This run uses the ASAP7 PDK with modified .lib files. The gates' delay, capacitance and power values were changed, so the results differ from those of the original ASAP7. The other PDK files (.lef, .gds, wire RC) are unchanged.

--- src/rtl/sprite_mover_if.sv ---
// Sprite mover port bundle: pixel/frame controls in, committed sprite state and hit out.
interface sprite_mover_if;
   logic       frame_start;
   logic       enable;
   logic [9:0] pix_x;
   logic [9:0] pix_y;
   logic [9:0] pos_x;
   logic [9:0] pos_y;
   logic       pos_valid;
   logic       hit;
   logic [7:0] bounce_cnt;

   modport master (
      output frame_start, enable, pix_x, pix_y,
      input  pos_x, pos_y, pos_valid, hit, bounce_cnt
   );

   modport slave (
      input  frame_start, enable, pix_x, pix_y,
      output pos_x, pos_y, pos_valid, hit, bounce_cnt
   );
endinterface

--- src/rtl/sprite_mover.sv ---
// Bouncing 16x16 sprite: position commits 2 cycles after frame_start, hit 1 cycle after pix; no backpressure, frame_start outside IDLE is dropped.
// Define SPRITE_MOVER_BITMAP_EN to mask the hit box with a circle-outline ROM.
module sprite_mover #(
   parameter int H_DISPLAY = 640,
   parameter int V_DISPLAY = 480,
   parameter int SPR_SIZE  = 16,
   parameter int STEP      = 2,
   parameter int FRAME_DIV = 1
) (
   input  logic          CLK,
   input  logic          RST,
   sprite_mover_if.slave bus
);
   localparam logic [10:0] MAX_X    = 11'(H_DISPLAY - SPR_SIZE);
   localparam logic [10:0] MAX_Y    = 11'(V_DISPLAY - SPR_SIZE);
   localparam logic [10:0] STP      = 11'(STEP);
   localparam logic [7:0]  DIV_LAST = 8'(FRAME_DIV - 1);
   localparam logic [9:0]  SPR      = 10'(SPR_SIZE);

   typedef enum logic [1:0] {IDLE = 2'd0, CALC = 2'd1, COMMIT = 2'd2} state_t;

   state_t     state, state_nxt;
   logic       div_clr, div_inc, calc_en, commit_en;
   logic [7:0] div_q;
   logic [9:0] pos_x_q, pos_y_q, calc_x, calc_y, step_x, step_y;
   logic       dir_x, dir_y, calc_dir_x, calc_dir_y, step_dir_x, step_dir_y;
   logic       bnc_x, bnc_y, calc_bnc;
   logic       pos_valid_q, hit_q, hit_nxt, base_hit;
   logic [7:0] bnc_cnt_q;
   logic [9:0] dx, dy;

   // Returns {bounce, new_dir, new_pos}; dir 0 means moving toward larger coordinates.
   function automatic logic [11:0] axis_step(input logic [9:0] pos, input logic dir,
                                             input logic [10:0] max);
      logic [11:0] r;
      if (!dir) begin
         if ({1'b0, pos} + STP >= max) r = {1'b1, 1'b1, max[9:0]};
         else                          r = {1'b0, 1'b0, pos + STP[9:0]};
      end else begin
         if ({1'b0, pos} <= STP) r = {1'b1, 1'b0, 10'd0};
         else                    r = {1'b0, 1'b1, pos - STP[9:0]};
      end
      return r;
   endfunction

   always_ff @(posedge CLK or posedge RST) begin
      if (RST) state <= IDLE;
      else     state <= state_nxt;
   end

   always_comb begin
      state_nxt = state;
      div_clr   = 1'b0;
      div_inc   = 1'b0;
      calc_en   = 1'b0;
      commit_en = 1'b0;
      case (state)
         IDLE: begin
            if (bus.frame_start && bus.enable) begin
               if (div_q == DIV_LAST) begin
                  div_clr   = 1'b1;
                  state_nxt = CALC;
               end else begin
                  div_inc = 1'b1;
               end
            end
         end
         CALC: begin
            calc_en   = 1'b1;
            state_nxt = COMMIT;
         end
         COMMIT: begin
            commit_en = 1'b1;
            state_nxt = IDLE;
         end
         default: state_nxt = IDLE;
      endcase
   end

   always_comb begin
      {bnc_x, step_dir_x, step_x} = axis_step(pos_x_q, dir_x, MAX_X);
      {bnc_y, step_dir_y, step_y} = axis_step(pos_y_q, dir_y, MAX_Y);
   end

   always_ff @(posedge CLK or posedge RST) begin
      if (RST) begin
         div_q       <= 8'd0;
         calc_x      <= 10'd0;
         calc_y      <= 10'd0;
         calc_dir_x  <= 1'b0;
         calc_dir_y  <= 1'b0;
         calc_bnc    <= 1'b0;
         pos_x_q     <= 10'd0;
         pos_y_q     <= 10'd0;
         dir_x       <= 1'b0;
         dir_y       <= 1'b0;
         bnc_cnt_q   <= 8'd0;
         pos_valid_q <= 1'b0;
      end else begin
         if (div_clr)      div_q <= 8'd0;
         else if (div_inc) div_q <= div_q + 8'd1;
         if (calc_en) begin
            calc_x     <= step_x;
            calc_y     <= step_y;
            calc_dir_x <= step_dir_x;
            calc_dir_y <= step_dir_y;
            calc_bnc   <= bnc_x | bnc_y;
         end
         pos_valid_q <= commit_en;
         if (commit_en) begin
            pos_x_q <= calc_x;
            pos_y_q <= calc_y;
            dir_x   <= calc_dir_x;
            dir_y   <= calc_dir_y;
            // A corner bounce on both axes still counts as one event.
            if (calc_bnc && bnc_cnt_q != 8'hFF) bnc_cnt_q <= bnc_cnt_q + 8'd1;
         end
      end
   end

`ifdef SPRITE_MOVER_BITMAP_EN
   localparam logic [255:0] SPRITE_ROM = {
      16'h07E0, 16'h1818, 16'h2004, 16'h4002, 16'h4002, 16'h8001, 16'h8001, 16'h8001,
      16'h8001, 16'h8001, 16'h8001, 16'h4002, 16'h4002, 16'h2004, 16'h1818, 16'h07E0
   };
   logic [7:0] rom_idx;
`endif

   always_comb begin
      // Pixels left of or above the sprite wrap to large values and miss.
      dx       = bus.pix_x - pos_x_q;
      dy       = bus.pix_y - pos_y_q;
      base_hit = (dx < SPR) && (dy < SPR);
`ifdef SPRITE_MOVER_BITMAP_EN
      rom_idx  = 8'd255 - {dy[3:0], dx[3:0]};
      hit_nxt  = base_hit & SPRITE_ROM[rom_idx];
`else
      hit_nxt  = base_hit;
`endif
   end

   always_ff @(posedge CLK or posedge RST) begin
      if (RST) hit_q <= 1'b0;
      else     hit_q <= hit_nxt;
   end

   assign bus.pos_x      = pos_x_q;
   assign bus.pos_y      = pos_y_q;
   assign bus.pos_valid  = pos_valid_q;
   assign bus.hit        = hit_q;
   assign bus.bounce_cnt = bnc_cnt_q;
endmodule

--- src/flat_wrapper.sv ---
// flat-port wrapper written by rule: the top's interface ports become plain ports
module sprite_mover_flat 
#(
   parameter int H_DISPLAY = 640,
   parameter int V_DISPLAY = 480,
   parameter int SPR_SIZE  = 16,
   parameter int STEP      = 2,
   parameter int FRAME_DIV = 1
)
  (CLK, RST, bus_frame_start, bus_enable, bus_pix_x, bus_pix_y, bus_pos_x, bus_pos_y, bus_pos_valid, bus_hit, bus_bounce_cnt);
  sprite_mover_if bus_i ();
  input  logic CLK;
  input  logic RST;
  input wire logic [$bits(bus_i.frame_start)-1:0] bus_frame_start;
  input wire logic [$bits(bus_i.enable)-1:0] bus_enable;
  input wire logic [$bits(bus_i.pix_x)-1:0] bus_pix_x;
  input wire logic [$bits(bus_i.pix_y)-1:0] bus_pix_y;
  output wire logic [$bits(bus_i.pos_x)-1:0] bus_pos_x;
  output wire logic [$bits(bus_i.pos_y)-1:0] bus_pos_y;
  output wire logic [$bits(bus_i.pos_valid)-1:0] bus_pos_valid;
  output wire logic [$bits(bus_i.hit)-1:0] bus_hit;
  output wire logic [$bits(bus_i.bounce_cnt)-1:0] bus_bounce_cnt;
  assign bus_i.frame_start = bus_frame_start;
  assign bus_i.enable = bus_enable;
  assign bus_i.pix_x = bus_pix_x;
  assign bus_i.pix_y = bus_pix_y;
  assign bus_pos_x = bus_i.pos_x;
  assign bus_pos_y = bus_i.pos_y;
  assign bus_pos_valid = bus_i.pos_valid;
  assign bus_hit = bus_i.hit;
  assign bus_bounce_cnt = bus_i.bounce_cnt;
  sprite_mover #(.H_DISPLAY(H_DISPLAY), .V_DISPLAY(V_DISPLAY), .SPR_SIZE(SPR_SIZE), .STEP(STEP), .FRAME_DIV(FRAME_DIV)) u_core (.CLK(CLK), .RST(RST), .bus(bus_i));
endmodule
--- config.mk ---
export PLATFORM = asap7
export DESIGN_NAME = sprite_mover_flat
export DESIGN_NICKNAME = d
export VERILOG_FILES = /design/src/rtl/sprite_mover_if.sv /design/src/rtl/sprite_mover.sv /design/src/flat_wrapper.sv
export SDC_FILE = /design/constraint.sdc
export NUM_CORES = 1
export LEC_CHECK = 0
export BUFFER_PORTS_ARGS = -buffer_cell BUFx2_ASAP7_75t_R
export CAP_MARGIN = 5
export CORE_AREA = 2 2 11.4 13.5
export CORNER = WC
export CTS_BUF_LIST = BUFx4_ASAP7_75t_R BUFx8_ASAP7_75t_R BUFx16f_ASAP7_75t_R
export CTS_CLUSTER_DIAMETER = 50
export DETAILED_ROUTE_END_ITERATION = 8
export DIE_AREA = 0 0 13.4 15.5
export HOLD_SLACK_MARGIN = 10.0
export PLACE_DENSITY = 0.86
export SLEW_MARGIN = 20
export SYNTH_ARGS = -nofsm -noshare
export SYNTH_HDL_FRONTEND = slang
export SYNTH_SLANG_ARGS = --single-unit
export WC_NLDM_LIB_FILES = /design/modified/asap7sc7p5t_AO_RVT_SS_nldm_211120.lib /design/modified/asap7sc7p5t_INVBUF_RVT_SS_nldm_220122.lib /design/modified/asap7sc7p5t_OA_RVT_SS_nldm_211120.lib /design/modified/asap7sc7p5t_SIMPLE_RVT_SS_nldm_211120.lib /design/modified/asap7sc7p5t_SEQ_RVT_SS_nldm_220123.lib
--- constraint.sdc ---
# times in ps, capacitances in fF
create_clock -name CLK -period 1790 [get_ports CLK]
set_input_delay 179 -clock CLK [delete_from_list [all_inputs] [get_ports CLK]]
set_output_delay 179 -clock CLK [all_outputs]
set_load 1 [all_outputs]
--- asap7_excerpts/config.mk ---
# Excerpt of asap7/config.mk
# A value set with ?= is a default, which the design's own settings replace.
export DONT_USE_CELLS          = *x1p*_ASAP7* *xp*_ASAP7*
export DONT_USE_CELLS          += SDF* ICG*
export PLACE_DENSITY ?= 0.60
export MIN_ROUTING_LAYER       ?= M2
export MIN_CLK_ROUTING_LAYER   ?= M4
export MAX_ROUTING_LAYER       ?= M7
--- asap7_excerpts/tech.lef ---
# Excerpt of asap7/lef/asap7_tech_1x_201209.lef
LAYER M1
  TYPE ROUTING ;
  DIRECTION VERTICAL ;
  PITCH 0.036 ;
  WIDTH 0.018 ;
END M1
LAYER M2
  TYPE ROUTING ;
  DIRECTION HORIZONTAL ;
  WIDTH 0.018 ;
  PITCH 0.045 0.036 ;
END M2
LAYER M3
  TYPE ROUTING ;
  DIRECTION VERTICAL ;
  PITCH 0.036 ;
  WIDTH 0.018 ;
END M3
LAYER M4
  TYPE ROUTING ;
  DIRECTION HORIZONTAL ;
  PITCH 0.048 ;
  WIDTH 0.024 ;
END M4
LAYER M5
  TYPE ROUTING ;
  DIRECTION VERTICAL ;
  PITCH 0.048 ;
  WIDTH 0.024 ;
END M5
LAYER M6
  TYPE ROUTING ;
  DIRECTION HORIZONTAL ;
  PITCH 0.064 ;
  WIDTH 0.032 ;
END M6
LAYER M7
  TYPE ROUTING ;
  DIRECTION VERTICAL ;
  PITCH 0.064 ;
  WIDTH 0.032 ;
  TYPE ROUTING ;
  DIRECTION VERTICAL ;
END M7
# Excerpt of asap7/lef/asap7sc7p5t_28_R_1x_220121a.lef
SITE asap7sc7p5t
  CLASS CORE ;
  SIZE 0.054 BY 0.270 ;
END asap7sc7p5t
--- asap7_excerpts/setRC.tcl ---
# Excerpt of asap7/setRC.tcl
# kohm/um and fF/um, for estimates until the routed wires are extracted.
set_layer_rc -layer M2 -resistance 4.62311E-02 -capacitance 1.84542E-01
set_layer_rc -layer M3 -resistance 3.63251E-02 -capacitance 1.53955E-01
set_layer_rc -layer M4 -resistance 2.03083E-02 -capacitance 1.89434E-01
set_layer_rc -layer M5 -resistance 1.93005E-02 -capacitance 1.71593E-01
set_layer_rc -layer M6 -resistance 1.18619E-02 -capacitance 1.76146E-01
set_layer_rc -layer M7 -resistance 1.25311E-02 -capacitance 1.47030E-01
set_wire_rc -signal -resistance 3.23151E-02 -capacitance 1.73323E-01
set_wire_rc -clock -resistance 5.13971E-02 -capacitance 1.44549E-01
--- asap7_excerpts/modified/cells.lib ---
/* modified .lib: these are not the original PDK's values */
/* Excerpt of the modified library that the flow read. It holds, for a selection of cell families,
   the type with the most total area after synthesis. It also covers part of the worst setup path
   after synthesis. Delay tables are given for some arcs of that path, cut to the rows and columns
   near its slews and loads. Of an arc's conditions, only those that set its delay on the path are
   kept. Further tables are examples, with their first few index points only. Units and nominal
   conditions, the same in each file, are given once. Everything else is left out. */
/* /design/modified/asap7sc7p5t_AO_RVT_SS_nldm_211120.lib (modified) */
library (asap7sc7p5t_AO_RVT_SS_nldm_211120) {
  delay_model : table_lookup;
  capacitive_load_unit (1,ff);
  leakage_power_unit : "1pW";
  time_unit : "1ps";
  voltage_unit : "1V";
  input_threshold_pct_fall : 50;
  input_threshold_pct_rise : 50;
  nom_voltage : 0.63;
  output_threshold_pct_fall : 50;
  output_threshold_pct_rise : 50;
  slew_lower_threshold_pct_fall : 10;
  slew_lower_threshold_pct_rise : 10;
  slew_upper_threshold_pct_fall : 90;
  slew_upper_threshold_pct_rise : 90;
  lu_table_template (delay_template_7x7_x1) {
    variable_1 : input_net_transition;
    variable_2 : total_output_net_capacitance;
  }
  cell (AO21x1_ASAP7_75t_R) {
    area : 0.08748;
    leakage_power () {
      value : 1228.59;
    }
    pin (Y) {
      direction : output;
      function : "(A1 * A2) + (B)";
      timing () {
        related_pin : "A1";
        timing_sense : positive_unate;
        timing_type : combinational;
        cell_rise (delay_template_7x7_x1) {
          index_1 ("5, 10, 20");
          index_2 ("0.72, 1.44");
          values ( \
            "26.4928, 32.1303", \
            "27.8486, 33.4894", \
            "30.4707, 36.0747" \
          );
        }
      }
    }
    pin (A1) {
      direction : input;
      capacitance : 0.699728;
      rise_capacitance : 0.699728;
      fall_capacitance : 0.689602;
    }
    pin (A2) {
      direction : input;
      capacitance : 0.718423;
      rise_capacitance : 0.718099;
      fall_capacitance : 0.718423;
    }
    pin (B) {
      direction : input;
      capacitance : 0.719632;
      rise_capacitance : 0.714464;
      fall_capacitance : 0.719632;
    }
  }
}
/* /design/modified/asap7sc7p5t_INVBUF_RVT_SS_nldm_220122.lib (modified) */
library (asap7sc7p5t_INVBUF_RVT_SS_nldm_211120) {
  lu_table_template (delay_template_7x7_x1) {
    variable_1 : input_net_transition;
    variable_2 : total_output_net_capacitance;
  }
  cell (BUFx2_ASAP7_75t_R) {
    area : 0.0729;
    leakage_power () {
      value : 1338.99;
    }
    pin (Y) {
      direction : output;
      function : "A";
    }
    pin (A) {
      direction : input;
      capacitance : 0.552085;
      rise_capacitance : 0.552085;
      fall_capacitance : 0.551949;
    }
  }
  cell (BUFx6f_ASAP7_75t_R) {
    area : 0.1458;
    pin (Y) {
      direction : output;
      function : "A";
      timing () {
        related_pin : "A";
        timing_sense : positive_unate;
        timing_type : combinational;
        cell_fall (delay_template_7x7_x1) {
          index_1 ("80, 160, 320");
          index_2 ("5.76, 11.52");
          values ( \
            "92.5356, 103.664", \
            "118.248, 130.15", \
            "151.082, 164.318" \
          );
        }
      }
    }
    pin (A) {
      direction : input;
      capacitance : 1.21997;
      rise_capacitance : 1.21997;
      fall_capacitance : 1.21864;
    }
  }
  cell (INVx1_ASAP7_75t_R) {
    area : 0.04374;
    leakage_power () {
      value : 544.512;
    }
    pin (Y) {
      direction : output;
      function : "!A";
    }
    pin (A) {
      direction : input;
      capacitance : 0.752396;
      rise_capacitance : 0.752396;
      fall_capacitance : 0.751546;
    }
  }
  cell (INVx3_ASAP7_75t_R) {
    area : 0.0729;
    pin (Y) {
      direction : output;
      function : "!A";
      timing () {
        related_pin : "A";
        timing_sense : negative_unate;
        timing_type : combinational;
        cell_rise (delay_template_7x7_x1) {
          index_1 ("40, 80");
          index_2 ("1.44, 2.88");
          values ( \
            "27.3455, 36.1121", \
            "35.6577, 47.8303" \
          );
        }
      }
    }
    pin (A) {
      direction : input;
      capacitance : 2.13482;
      rise_capacitance : 2.13482;
      fall_capacitance : 2.13174;
    }
  }
}
/* /design/modified/asap7sc7p5t_OA_RVT_SS_nldm_211120.lib (modified) */
library (asap7sc7p5t_OA_RVT_SS_nldm_211120) {
  lu_table_template (delay_template_7x7_x1) {
    variable_1 : input_net_transition;
    variable_2 : total_output_net_capacitance;
  }
  power_lut_template (power_template_7x7_x1) {
    variable_1 : input_transition_time;
    variable_2 : total_output_net_capacitance;
  }
  cell (OA21x2_ASAP7_75t_R) {
    area : 0.10206;
    leakage_power () {
      value : 2820.12;
    }
    pin (Y) {
      direction : output;
      function : "(A1 * B) + (A2 * B)";
      timing () {
        related_pin : "A1";
        timing_sense : positive_unate;
        timing_type : combinational;
        cell_rise (delay_template_7x7_x1) {
          index_1 ("5, 10");
          index_2 ("1.44, 2.88, 5.76");
          values ( \
            "34.4249, 41.0394, 52.5843", \
            "36.1704, 42.794, 54.3427" \
          );
        }
      }
      internal_power () {
        related_pin : "B";
        when : "(!A1 * A2)";
        rise_power (power_template_7x7_x1) {
          index_1 ("5, 10");
          index_2 ("1.44, 2.88");
          values ( \
            "0.151419, 0.158071", \
            "0.149301, 0.155718" \
          );
        }
      }
    }
    pin (A1) {
      direction : input;
      capacitance : 0.702817;
      rise_capacitance : 0.696413;
      fall_capacitance : 0.702817;
    }
    pin (A2) {
      direction : input;
      capacitance : 0.743806;
      rise_capacitance : 0.743806;
      fall_capacitance : 0.742739;
    }
    pin (B) {
      direction : input;
      capacitance : 0.728303;
      rise_capacitance : 0.728303;
      fall_capacitance : 0.719999;
    }
  }
}
/* /design/modified/asap7sc7p5t_SIMPLE_RVT_SS_nldm_211120.lib (modified) */
library (asap7sc7p5t_SIMPLE_RVT_SS_nldm_211120) {
  lu_table_template (delay_template_7x7_x1) {
    variable_1 : input_net_transition;
    variable_2 : total_output_net_capacitance;
  }
  power_lut_template (power_template_7x7_x1) {
    variable_1 : input_transition_time;
    variable_2 : total_output_net_capacitance;
  }
  cell (AND2x2_ASAP7_75t_R) {
    area : 0.08748;
    leakage_power () {
      value : 2439.14;
    }
    pin (Y) {
      direction : output;
      function : "(A * B)";
      timing () {
        related_pin : "A";
        timing_sense : positive_unate;
        timing_type : combinational;
        cell_rise (delay_template_7x7_x1) {
          index_1 ("5, 10");
          index_2 ("1.44, 2.88");
          values ( \
            "44.7639, 53.7396", \
            "47.0197, 55.9909" \
          );
        }
      }
    }
    pin (A) {
      direction : input;
      capacitance : 0.563845;
      rise_capacitance : 0.563845;
      fall_capacitance : 0.550814;
    }
    pin (B) {
      direction : input;
      capacitance : 0.617889;
      rise_capacitance : 0.617259;
      fall_capacitance : 0.617889;
    }
  }
  cell (MAJx2_ASAP7_75t_R) {
    area : 0.13122;
    leakage_power () {
      value : 2475.4;
    }
    pin (Y) {
      direction : output;
      function : "(A * B) + (A * C) + (B * C)";
      timing () {
        related_pin : "A";
        timing_sense : positive_unate;
        timing_type : combinational;
        cell_rise (delay_template_7x7_x1) {
          index_1 ("5, 10, 20");
          index_2 ("1.44, 2.88, 5.76");
          values ( \
            "55.1754, 65.4231, 83.1692", \
            "57.8296, 68.0488, 85.8165", \
            "63.3925, 73.5893, 91.3232" \
          );
        }
      }
    }
    pin (A) {
      direction : input;
      capacitance : 0.633703;
      rise_capacitance : 0.633377;
      fall_capacitance : 0.633703;
    }
    pin (B) {
      direction : input;
      capacitance : 1.1927;
      rise_capacitance : 1.18313;
      fall_capacitance : 1.1927;
    }
    pin (C) {
      direction : input;
      capacitance : 1.00619;
      rise_capacitance : 1.00619;
      fall_capacitance : 1.00424;
    }
  }
  cell (NAND2x1_ASAP7_75t_R) {
    area : 0.08748;
    leakage_power () {
      value : 1101.49;
    }
    pin (Y) {
      direction : output;
      function : "(!A) + (!B)";
      timing () {
        related_pin : "B";
        timing_sense : negative_unate;
        timing_type : combinational;
        cell_fall (delay_template_7x7_x1) {
          index_1 ("10, 20, 40");
          index_2 ("2.88, 5.76, 11.52");
          values ( \
            "34.2585, 55.6473, 98.2676", \
            "40.0069, 61.3923, 103.98", \
            "51.7001, 73.5686, 115.746" \
          );
        }
      }
    }
    pin (A) {
      direction : input;
      capacitance : 1.3411;
      rise_capacitance : 1.3411;
      fall_capacitance : 1.29401;
    }
    pin (B) {
      direction : input;
      capacitance : 1.34044;
      rise_capacitance : 1.34031;
      fall_capacitance : 1.34044;
    }
  }
  cell (NOR2x1_ASAP7_75t_R) {
    area : 0.08748;
    leakage_power () {
      value : 1568.93;
    }
    pin (Y) {
      direction : output;
      function : "(!A * !B)";
      timing () {
        related_pin : "A";
        timing_sense : negative_unate;
        timing_type : combinational;
        cell_rise (delay_template_7x7_x1) {
          index_1 ("5, 10, 20");
          index_2 ("0.72, 1.44");
          values ( \
            "24.5427, 32.7268", \
            "27.4152, 35.6601", \
            "32.3879, 40.6944" \
          );
        }
      }
    }
    pin (A) {
      direction : input;
      capacitance : 1.32569;
      rise_capacitance : 1.28746;
      fall_capacitance : 1.32569;
    }
    pin (B) {
      direction : input;
      capacitance : 1.34747;
      rise_capacitance : 1.34747;
      fall_capacitance : 1.34504;
    }
  }
  cell (OR3x1_ASAP7_75t_R) {
    area : 0.08748;
    leakage_power () {
      value : 985.427;
    }
    pin (Y) {
      direction : output;
      function : "(A) + (B) + (C)";
    }
    pin (A) {
      direction : input;
      capacitance : 0.691966;
      rise_capacitance : 0.691966;
      fall_capacitance : 0.691033;
    }
    pin (B) {
      direction : input;
      capacitance : 0.643738;
      rise_capacitance : 0.635429;
      fall_capacitance : 0.643738;
    }
    pin (C) {
      direction : input;
      capacitance : 0.644394;
      rise_capacitance : 0.633137;
      fall_capacitance : 0.644394;
    }
  }
  cell (OR4x1_ASAP7_75t_R) {
    area : 0.10206;
    pin (Y) {
      direction : output;
      function : "(A) + (B) + (C) + (D)";
      timing () {
        related_pin : "D";
        timing_sense : positive_unate;
        timing_type : combinational;
        cell_fall (delay_template_7x7_x1) {
          index_1 ("20, 40, 80");
          index_2 ("1.44, 2.88, 5.76, 11.52");
          values ( \
            "106.297, 122.55, 149.469, 197.069", \
            "111.44, 127.68, 154.598, 202.266", \
            "120.395, 136.695, 163.769, 211.478" \
          );
        }
      }
    }
    pin (A) {
      direction : input;
      capacitance : 0.698025;
      rise_capacitance : 0.698025;
      fall_capacitance : 0.694474;
    }
    pin (B) {
      direction : input;
      capacitance : 0.642449;
      rise_capacitance : 0.634386;
      fall_capacitance : 0.642449;
    }
    pin (C) {
      direction : input;
      capacitance : 0.637375;
      rise_capacitance : 0.627413;
      fall_capacitance : 0.637375;
    }
    pin (D) {
      direction : input;
      capacitance : 0.661432;
      rise_capacitance : 0.649267;
      fall_capacitance : 0.661432;
    }
  }
  cell (TIEHIx1_ASAP7_75t_R) {
    area : 0.04374;
    leakage_power () {
      value : 1.2978;
    }
    pin (H) {
      direction : output;
      function : "1";
    }
  }
  cell (XNOR2x2_ASAP7_75t_R) {
    area : 0.16038;
    leakage_power () {
      value : 3115.96;
    }
    pin (Y) {
      direction : output;
      function : "(A * B) + (!A * !B)";
      timing () {
        related_pin : "B";
        timing_sense : negative_unate;
        timing_type : combinational;
        when : "!A";
        cell_rise (delay_template_7x7_x1) {
          index_1 ("20, 40, 80");
          index_2 ("1.44, 2.88, 5.76");
          values ( \
            "61.7508, 68.6536, 81.3858", \
            "69.175, 76.0896, 88.9941", \
            "79.4804, 86.3754, 99.0919" \
          );
        }
      }
      internal_power () {
        related_pin : "B";
        when : "!A";
        rise_power (power_template_7x7_x1) {
          index_1 ("5, 10, 20");
          index_2 ("1.44, 2.88");
          values ( \
            "0.31502, 0.319514", \
            "0.312137, 0.316537", \
            "0.309294, 0.313719" \
          );
        }
      }
    }
    pin (A) {
      direction : input;
      capacitance : 0.929257;
      rise_capacitance : 0.928418;
      fall_capacitance : 0.929257;
    }
    pin (B) {
      direction : input;
      capacitance : 0.884555;
      rise_capacitance : 0.884555;
      fall_capacitance : 0.796857;
    }
  }
}
/* /design/modified/asap7sc7p5t_SEQ_RVT_SS_nldm_220123.lib (modified) */
library (asap7sc7p5t_SEQ_RVT_SS_nldm_220123) {
  lu_table_template (delay_template_7x7) {
    variable_1 : input_net_transition;
    variable_2 : total_output_net_capacitance;
  }
  power_lut_template (passive_power_template_7x1) {
    variable_1 : input_transition_time;
  }
  cell (DFFASRHQNx1_ASAP7_75t_R) {
    area : 0.37908;
    leakage_power () {
      value : 2763.03;
    }
    pin (QN) {
      direction : output;
      function : "IQN";
      timing () {
        related_pin : "CLK";
        timing_sense : non_unate;
        timing_type : rising_edge;
        cell_fall (delay_template_7x7) {
          index_1 ("5, 10, 20");
          index_2 ("1.44, 2.88");
          values ( \
            "144.414, 167.269", \
            "147.398, 170.258", \
            "153.32, 176.187" \
          );
        }
      }
    }
    pin (CLK) {
      direction : input;
      capacitance : 0.48172;
      rise_capacitance : 0.48172;
      fall_capacitance : 0.48107;
      internal_power () {
        when : "(!D * !RESETN * !SETN * !QN)";
        rise_power (passive_power_template_7x1) {
          index_1 ("5, 10");
          values ( \
            "0.159201, 0.158022" \
          );
        }
      }
    }
    pin (D) {
      direction : input;
      capacitance : 0.58587;
      rise_capacitance : 0.58587;
      fall_capacitance : 0.579079;
    }
    pin (RESETN) {
      direction : input;
      capacitance : 0.781468;
      rise_capacitance : 0.781468;
      fall_capacitance : 0.778183;
    }
    pin (SETN) {
      direction : input;
      capacitance : 1.13932;
      rise_capacitance : 1.13932;
      fall_capacitance : 1.13875;
    }
    ff (IQN,IQNN) {
      clear : "!SETN";
      clocked_on : "CLK";
      next_state : "!D";
      preset : "!RESETN";
    }
  }
}
Results with the modified .lib:
== Word-level counts from Yosys, hierarchy flattened ==
Cells that the tools add are included.
W data, S select, Z words.
Word-level totals
  register bits: 65
  bits of input ports: 24
  output and inout port bits: 30
  logic and storage cells: 63
Cells by class
  add/subtract/negate cells: 10
  $lt $le $gt $ge: 6
  equality and inequality tests: 5
  muxes and demuxes: 19
  bitwise gates (word level): 1
  reductions and logical operators: 8
Operators by type and width (count)
  $mux W12: 6
  $add A10 B2 Y11 const B: 2
  $add A10 B2 Y10 const B: 2
  $le A10 B2 Y1 const B: 2
  $lt A10 B5 Y1 const B: 2
  $sub A10 B10 Y10: 2
  $sub A10 B2 Y10 const B: 2
  $add A8 B1 Y8 const B: 2
  $mux W8: 2
  $ge A11 B10 Y1 const B: 1
  $ge A11 B9 Y1 const B: 1
  $logic_not A8 Y1: 1
  $mux W1: 8
  $ne A8 B8 Y1 const B: 1
  $mux W2: 2
  $ne A2 B1 Y1 const B: 2
  $pmux W2 S2: 1
  $reduce_and A2 Y1: 2
  $logic_and A1 B1 Y1: 3
  $eq A2 B1 Y1 const B: 1
  $eq A2 B2 Y1 const B: 1
  $logic_not A2 Y1: 1
  $reduce_bool A2 Y1: 1
  $or A1 B1 Y1: 1

== Logic depth before layout (Yosys ltp) ==
  word-level depth: 6
  mapped depth: 8
  depth with buffers taken out: 7

== Least setup slack after synthesis ==
Ideal clock, no wire load.
  kind: reg2reg
  from: register u_core.state[1]
  to: register u_core.bnc_cnt_q[5], in the netlist u_core.bus.bounce_cnt[5]
  setup time: 58.4 ps
  arrival: 787.4 ps
  required time: 1731.6 ps
  setup slack: 944.2 ps
  stages on the path, launching flop included: 8
  path buffers: 1
  period minus slack after synthesis: 845.8 ps
  cell sequence: DFFASRHQNx1 BUFx6f INVx3 NAND2x1 OR3x1 OR4x1 OR3x1 XNOR2x2
On the way
  longest elaborated chain between the ends: 3
Ends and longest elaborated chain
  start: declaration: line sprite_mover.sv:22  | state_t state, state_nxt;
  start signal: assignment: line sprite_mover.sv:48  | else state <= state_nxt;
  $eq A2 B2 Y1: line sprite_mover.sv:57  | case (state)
  $mux W1: line sprite_mover.sv:57
  $reduce_and A2 Y1 (no line)
  end signal: assignment: line sprite_mover.sv:116  | if (calc_bnc && bnc_cnt_q != 8'hFF) bnc_cnt_q <= bnc_cnt_q + 8'd1;
  end: declaration: line sprite_mover.sv:29  | logic [7:0] bnc_cnt_q;
Every way passes these cells.
A chain may end at the register's enable or synchronous reset.

== Worst setup path in the final report ==
  from: register u_core.pos_x_q[2], in the netlist u_core.bus.pos_x[2]
  to: register u_core.calc_bnc
On the way
  longest elaborated chain between the ends: 5
  elaborated cells between the ends (all ways): 7
  classes of those cells: 1 x add/sub; 2 x order compare; 3 x mux; 1 x bitwise
Ends and longest elaborated chain
  start: declaration: line sprite_mover.sv:25  | logic [9:0] pos_x_q, pos_y_q, calc_x, calc_y, step_x, step_y;
  start signal: assignment: line sprite_mover.sv:111  | pos_x_q <= calc_x;
  $add A10 B2 Y11: line sprite_mover.sv:37  | if ({1'b0, pos} + STP >= max) r = {1'b1, 1'b1, max[9:0]};
  $ge A11 B10 Y1: line sprite_mover.sv:37
  $mux W12: line sprite_mover.sv:37
  $mux W12 (*): line sprite_mover.sv:36  | if (!dir) begin
  $or A1 B1 Y1 (*): line sprite_mover.sv:107  | calc_bnc <= bnc_x | bnc_y;
  end signal: assignment: line sprite_mover.sv:107
  end: declaration: line sprite_mover.sv:27  | logic bnc_x, bnc_y, calc_bnc;
Every way passes the cells marked *; elsewhere a longest branch is shown, timed or not.

== Use of the excerpt's cells after synthesis ==
Instances and area
  DFFASRHQNx1: count 65, area of all instances 24.640 µm²
  XNOR2x2: count 28, area of all instances 4.491 µm²
  OA21x2: count 31, area of all instances 3.164 µm²
  NAND2x1: count 29, area of all instances 2.537 µm²
  INVx1: count 51, area of all instances 2.231 µm²
  OR3x1: count 20, area of all instances 1.750 µm²
  AND2x2: count 15, area of all instances 1.312 µm²
  AO21x1: count 15, area of all instances 1.312 µm²
  MAJx2: count 9, area of all instances 1.181 µm²
  BUFx2: count 13, area of all instances 0.948 µm²
  BUFx6f: count 5, area of all instances 0.729 µm²
  NOR2x1: count 6, area of all instances 0.525 µm²
  OR4x1: count 5, area of all instances 0.510 µm²
  INVx3: count 2, area of all instances 0.146 µm²
  TIEHIx1: count 1, area of all instances 0.044 µm²
  other types (27): count 131, area of all instances 16.257 µm²
  total: count 426, area of all instances 61.775 µm²

== Worst setup path after synthesis, arc by arc ==
Ideal clock, no wire load.
Launch
  kind: reg2reg
  clock arrival at the launching flip-flop: 0.0 ps
Arc by arc
  DFFASRHQNx1: timing arc CLK to QN, edge in and out rise to fall, slew at the input 0.0 ps, load 2.85 fF, cell delay 163.9 ps
  BUFx6f: timing arc A to Y, edge in and out fall to fall, slew at the input 96.3 ps, load 10.04 fF, cell delay 106.2 ps
  INVx3: timing arc A to Y, edge in and out fall to rise, slew at the input 50.9 ps, load 1.98 fF, cell delay 33.3 ps
  NAND2x1: timing arc B to Y, edge in and out rise to fall, slew at the input 39.2 ps, load 3.93 fF, cell delay 59.2 ps
  OR3x1: timing arc B to Y, edge in and out fall to fall, slew at the input 79.3 ps, load 3.30 fF, cell delay 120.2 ps
  OR4x1: timing arc D to Y, edge in and out fall to fall, slew at the input 73.4 ps, load 3.30 fF, cell delay 139.1 ps
  OR3x1: timing arc C to Y, edge in and out fall to fall, slew at the input 80.8 ps, load 1.41 fF, cell delay 99.0 ps
  XNOR2x2: timing arc B to Y, edge in and out fall to rise, slew at the input 46.0 ps, load 0.59 fF, cell delay 66.6 ps
At the end point
  arrival: 787.4 ps
  required time: 1731.6 ps
  setup slack: 944.2 ps

Results with the modified .lib:
==> PnR_summary.wiki <==
{| class="wikitable"
! Metric !! Value
|-
| Result of the run || finished, final reports clean
|-
| Average routed wire per standard cell || 1.873 µm
|-
| Initial standard-cell utilization of the core || 0.5831
|-
| Worst slew margin relative to its limit || 0.2412
|-
| Crit path launch || u_core.bus.pos_x[2]
|-
| Power density normalized to cell area || 856.0 nW/µm²
|-
| Count of inserted antenna diode cells || 0
|-
| P_sw || between 0.02 and 0.025 mW
|-
| Leakage Power || approximately 760 nW
|-
| Most common cell type on the critical path || BUFx3_ASAP7_75t_R
|-
| Cells traversed along the worst timing path || BUFx3, BUFx3, AND4x1, OA21x2, AND4x1, NOR2x1, BUFx3, BUFx3, OR2x2, AND3x1, AOI21x1
|-
| Total iterations of the first detailed-routing run || 4
|-
| Xor and xnor fraction of the mapped netlist area || 0.1277
|-
| Number of storage elements in the synthesis netlist || 65
|-
| Clock Latency Late Sink || about 190 ps
|-
| Total overflow reported by the global router || 0
|-
| Register area share after synthesis || 0.3989
|-
| Count of H-tree levels built during CTS || 3
|-
| Maximum number of pins on one net before global-route repair || 26
|-
| Number of cells traversed by the worst register-to-register path || 11
|-
| Number of clock sinks || 65
|-
| Combined area of all synthesized cells || between 60 and 70 µm²
|-
| Final Hold Fails || 0
|-
| Final slew viol count || 0
|-
| Mean Syn Cell Area || between 0.1 and 0.15 µm²
|-
| Height of the die || between 15 and 20 µm
|-
| Core area || 105.9 µm²
|-
| Synth Instances || roughly 430
|-
| Number of global-route vias before repair || around 4000
|-
| Die Wd || roughly 13 µm
|-
| Worst Setup Start Kind || flop
|-
| Final TNS setup || 0 ps
|-
| Slack of the worst reg-to-reg path || just over 700 ps
|-
| Highest ir drop seen on vdd || about 0.40 mV
|-
| Total via count in the routed design || roughly 4300
|-
| Post-DRT Antenna Nets || 0
|-
| Post-CTS setup buffer count || 0
|-
| Crit path largest cell delay || approximately 180 ps
|-
| Die Outline Area || between 200 and 250 µm²
|-
| Timing-limited maximum frequency || roughly 940 MHz
|-
| Classification of the worst setup path || reg2reg
|-
| Yosys synthesis warning count || 1
|-
| Number of gates resized after cts || 0
|-
| Internal Pwr Total || between 0.03 and 0.04 mW
|-
| Area after detailed placement || between 60 and 70 µm²
|-
| Standard-cell rows || between 40 and 50
|-
| All-Layer GR Usage || 0.07006
|-
| Sequential power share || 0.358
|-
| Total wire length after detailed routing || approximately 1.2 mm
|-
| Inserted Clock Buffers || 9
|-
| Min Hold Slack || ~28 ps
|-
| Clock tree from TritonCTS || done
|-
| Net count, final || between 500 and 600
|-
| Number of buffers and inverters on the critical path || 4
|-
| Count of hold buffers inserted by post-cts repair || 0
|-
| Arrival time of the worst setup path || ~1200 ps
|-
| I/O pin count || 54
|-
| Required arrival time at the worst endpoint || about 1900 ps
|-
| Post-detailed-route via-to-cell ratio || between 6 and 7
|-
| Clock transition at path regs || 62 ps
|-
| First-pass GRT wire length || 1.918 mm
|-
| Post-synth cell types || 42
|-
| Final core utilization || 0.6786
|-
| Adder-cell share of the synthesized area || 0.01912
|-
| Number of violations of the max-capacitance limit || 0
|-
| Clock Root Buffer || BUFx4_ASAP7_75t_R
|-
| Detailed placement HPWL || about 940 µm
|-
| Area share of and/or/nand/nor cells after synthesis || 0.1801
|-
| Number of remaining DRC errors || 0
|-
| Final clock period utilization by the worst path || 0.5943
|-
| Compound-cell area share of the yosys netlist || 0.1905
|-
| Fin area || between 70 and 80 µm²
|-
| Highest-count cells in the layout ignoring fill and taps || DFFASRHQNx1_ASAP7_75t_R, TIEHIx1_ASAP7_75t_R, BUFx2_ASAP7_75t_R
|-
| Switching share of total power || 0.3994
|-
| Quantity of I/O buffers inserted on ports || between 50 and 60
|-
| Post-layout min period || roughly 1100 ps
|-
| Comb pwr share || 0.294
|-
| Slew @ Worst Pin || 242.8 ps
|-
| Cell class contributing the biggest share of worst-path delay || simple AND/OR/NAND/NOR gates
|-
| Kind of capture point of the worst setup path || flop
|-
| Area growth from synthesis to final layout || 16.38%
|-
| Layout cell share with drive strength beyond 1 || 0.3953
|-
| Max FO, Critical Path || 5
|-
| RSZ-0062 raised after global routing || no
|-
| Reg-to-reg critical path startpoint || u_core.bus.pos_x[2]
|-
| Worst clock skew || 13.86 ps
|-
| Maximum buffer depth of the clock tree || 2
|-
| Clock Power Share || 0.348
|-
| DRT iter0 DRCs || 81
|-
| Combinational family with the most area after synthesis || compound AO/OA/AOI/OAI gates
|-
| # setup viols final || 0
|-
| Hold Crit Class || in2async
|-
| Library cell contributing the largest single delay on the critical path || DFFASRHQNx1_ASAP7_75t_R
|-
| GP Congestion || 0.5753
|-
| Depth of the critical timing path with buffers and inverters included || 11
|}
synthesized netlist by cell type (all sizes together):
cell type,count,area share
NAND3,3,0.0078
AOI211,4,0.011
OAI21,9,0.017
BUF,27,0.043
NAND2,30,0.043
OAI22,2,0.0047
NOR2,6,0.0085
OA211,5,0.0094
AND5,4,0.0076
XNOR2,30,0.078
OR4,5,0.0083
AND3,16,0.023
AO211,1,0.0038
OR3,21,0.030
AO22,3,0.0064
AND2,15,0.021
OR2,9,0.013
OA21,31,0.051
AOI21,11,0.021
MAJ,9,0.019
AO32,6,0.011
AO21,15,0.021
NOR3,1,0.0026
XOR2,19,0.049
DFFASRHQN,65,0.40
AND4,9,0.015
INV,55,0.040
AO221,7,0.017
TIEHI,1,0.00071
AOI22,7,0.017
per-stage QoR:
step | cells | worst slack [ps] | total power, mW
detailed placement | 616 | 793.9 | 0.04044
finish | 638 | 726.2 | 0.06154
global route | 638 | 705.7 | 0.06374
floorplan | 490 | 944.2 | 0.03758
global placement | 608 | 827.6 | 0.03994
CTS | 632 | 777.3 | 0.06137
state kept, by name, summed over array words and instances, names as in the netlist, 2 cells and up:
register and cells:
u_core.bus.bounce_cnt 8, u_core.bus.pos_x 10, u_core.bus.pos_y 10, u_core.calc_x 10, u_core.calc_y 10, u_core.div_q 8, u_core.state 2
worst paths after layout:
check | to
worst min-delay path | u_core.calc_x[3]
worst max register to register | u_core.calc_bnc
worst max-delay path | u_core.calc_bnc
min in group CLK | u_core.bus.hit
max in group asynchronous | u_core.bus.pos_y[1]
worst min register to register | u_core.calc_dir_y
final cells by class:
| class | instances | area (µm²) |
|---|---|---|
| Fill cell | 531 | 34.04 |
| Multi-Input combinational cell | 278 | 31.96 |
| Sequential cell | 65 | 24.64 |
| Timing Repair Buffer | 75 | 5.847 |
| Tie cell | 65 | 2.843 |
| Inverter | 55 | 2.566 |
| Tap cell | 84 | 2.449 |
| Clock buffer | 13 | 1.400 |
| Clock inverter | 3 | 0.1895 |
power by group through the flow:
stage,logic [mW],registers (mW),clock network [mW]
2_1_floorplan,0.0161,0.0215,0
3_3_place_gp,0.0173,0.0226,0
3_5_place_dp,0.0178,0.0227,0
4_1_cts,0.0178,0.0221,0.0214
5_1_grt,0.0189,0.0223,0.0226
6_report,0.0181,0.0220,0.0214
routing by layer:
layer  wire [µm]  vias up  global-route usage
M1             -     1615                   -
M2           419     2374              0.1454
M3           632      265              0.1515
M4           107       40             0.02133
M5            36        0             0.02029
M6             0        0                   0
M7             0        -                   0
cell families (layout without fill, tap and decap cells):
logic type               after synthesis  in the layout
AO/OA/AOI/OAI                        101            101
XOR/XNOR                              49             49
adder cells (fa/ha/maj)                9              9
buffers and inverters                 82            146
flip-flops                            65             65
other                                  1             65
AND/OR/NAND/NOR                      119            119
Note: power is estimated with default switching activity, not from simulation.
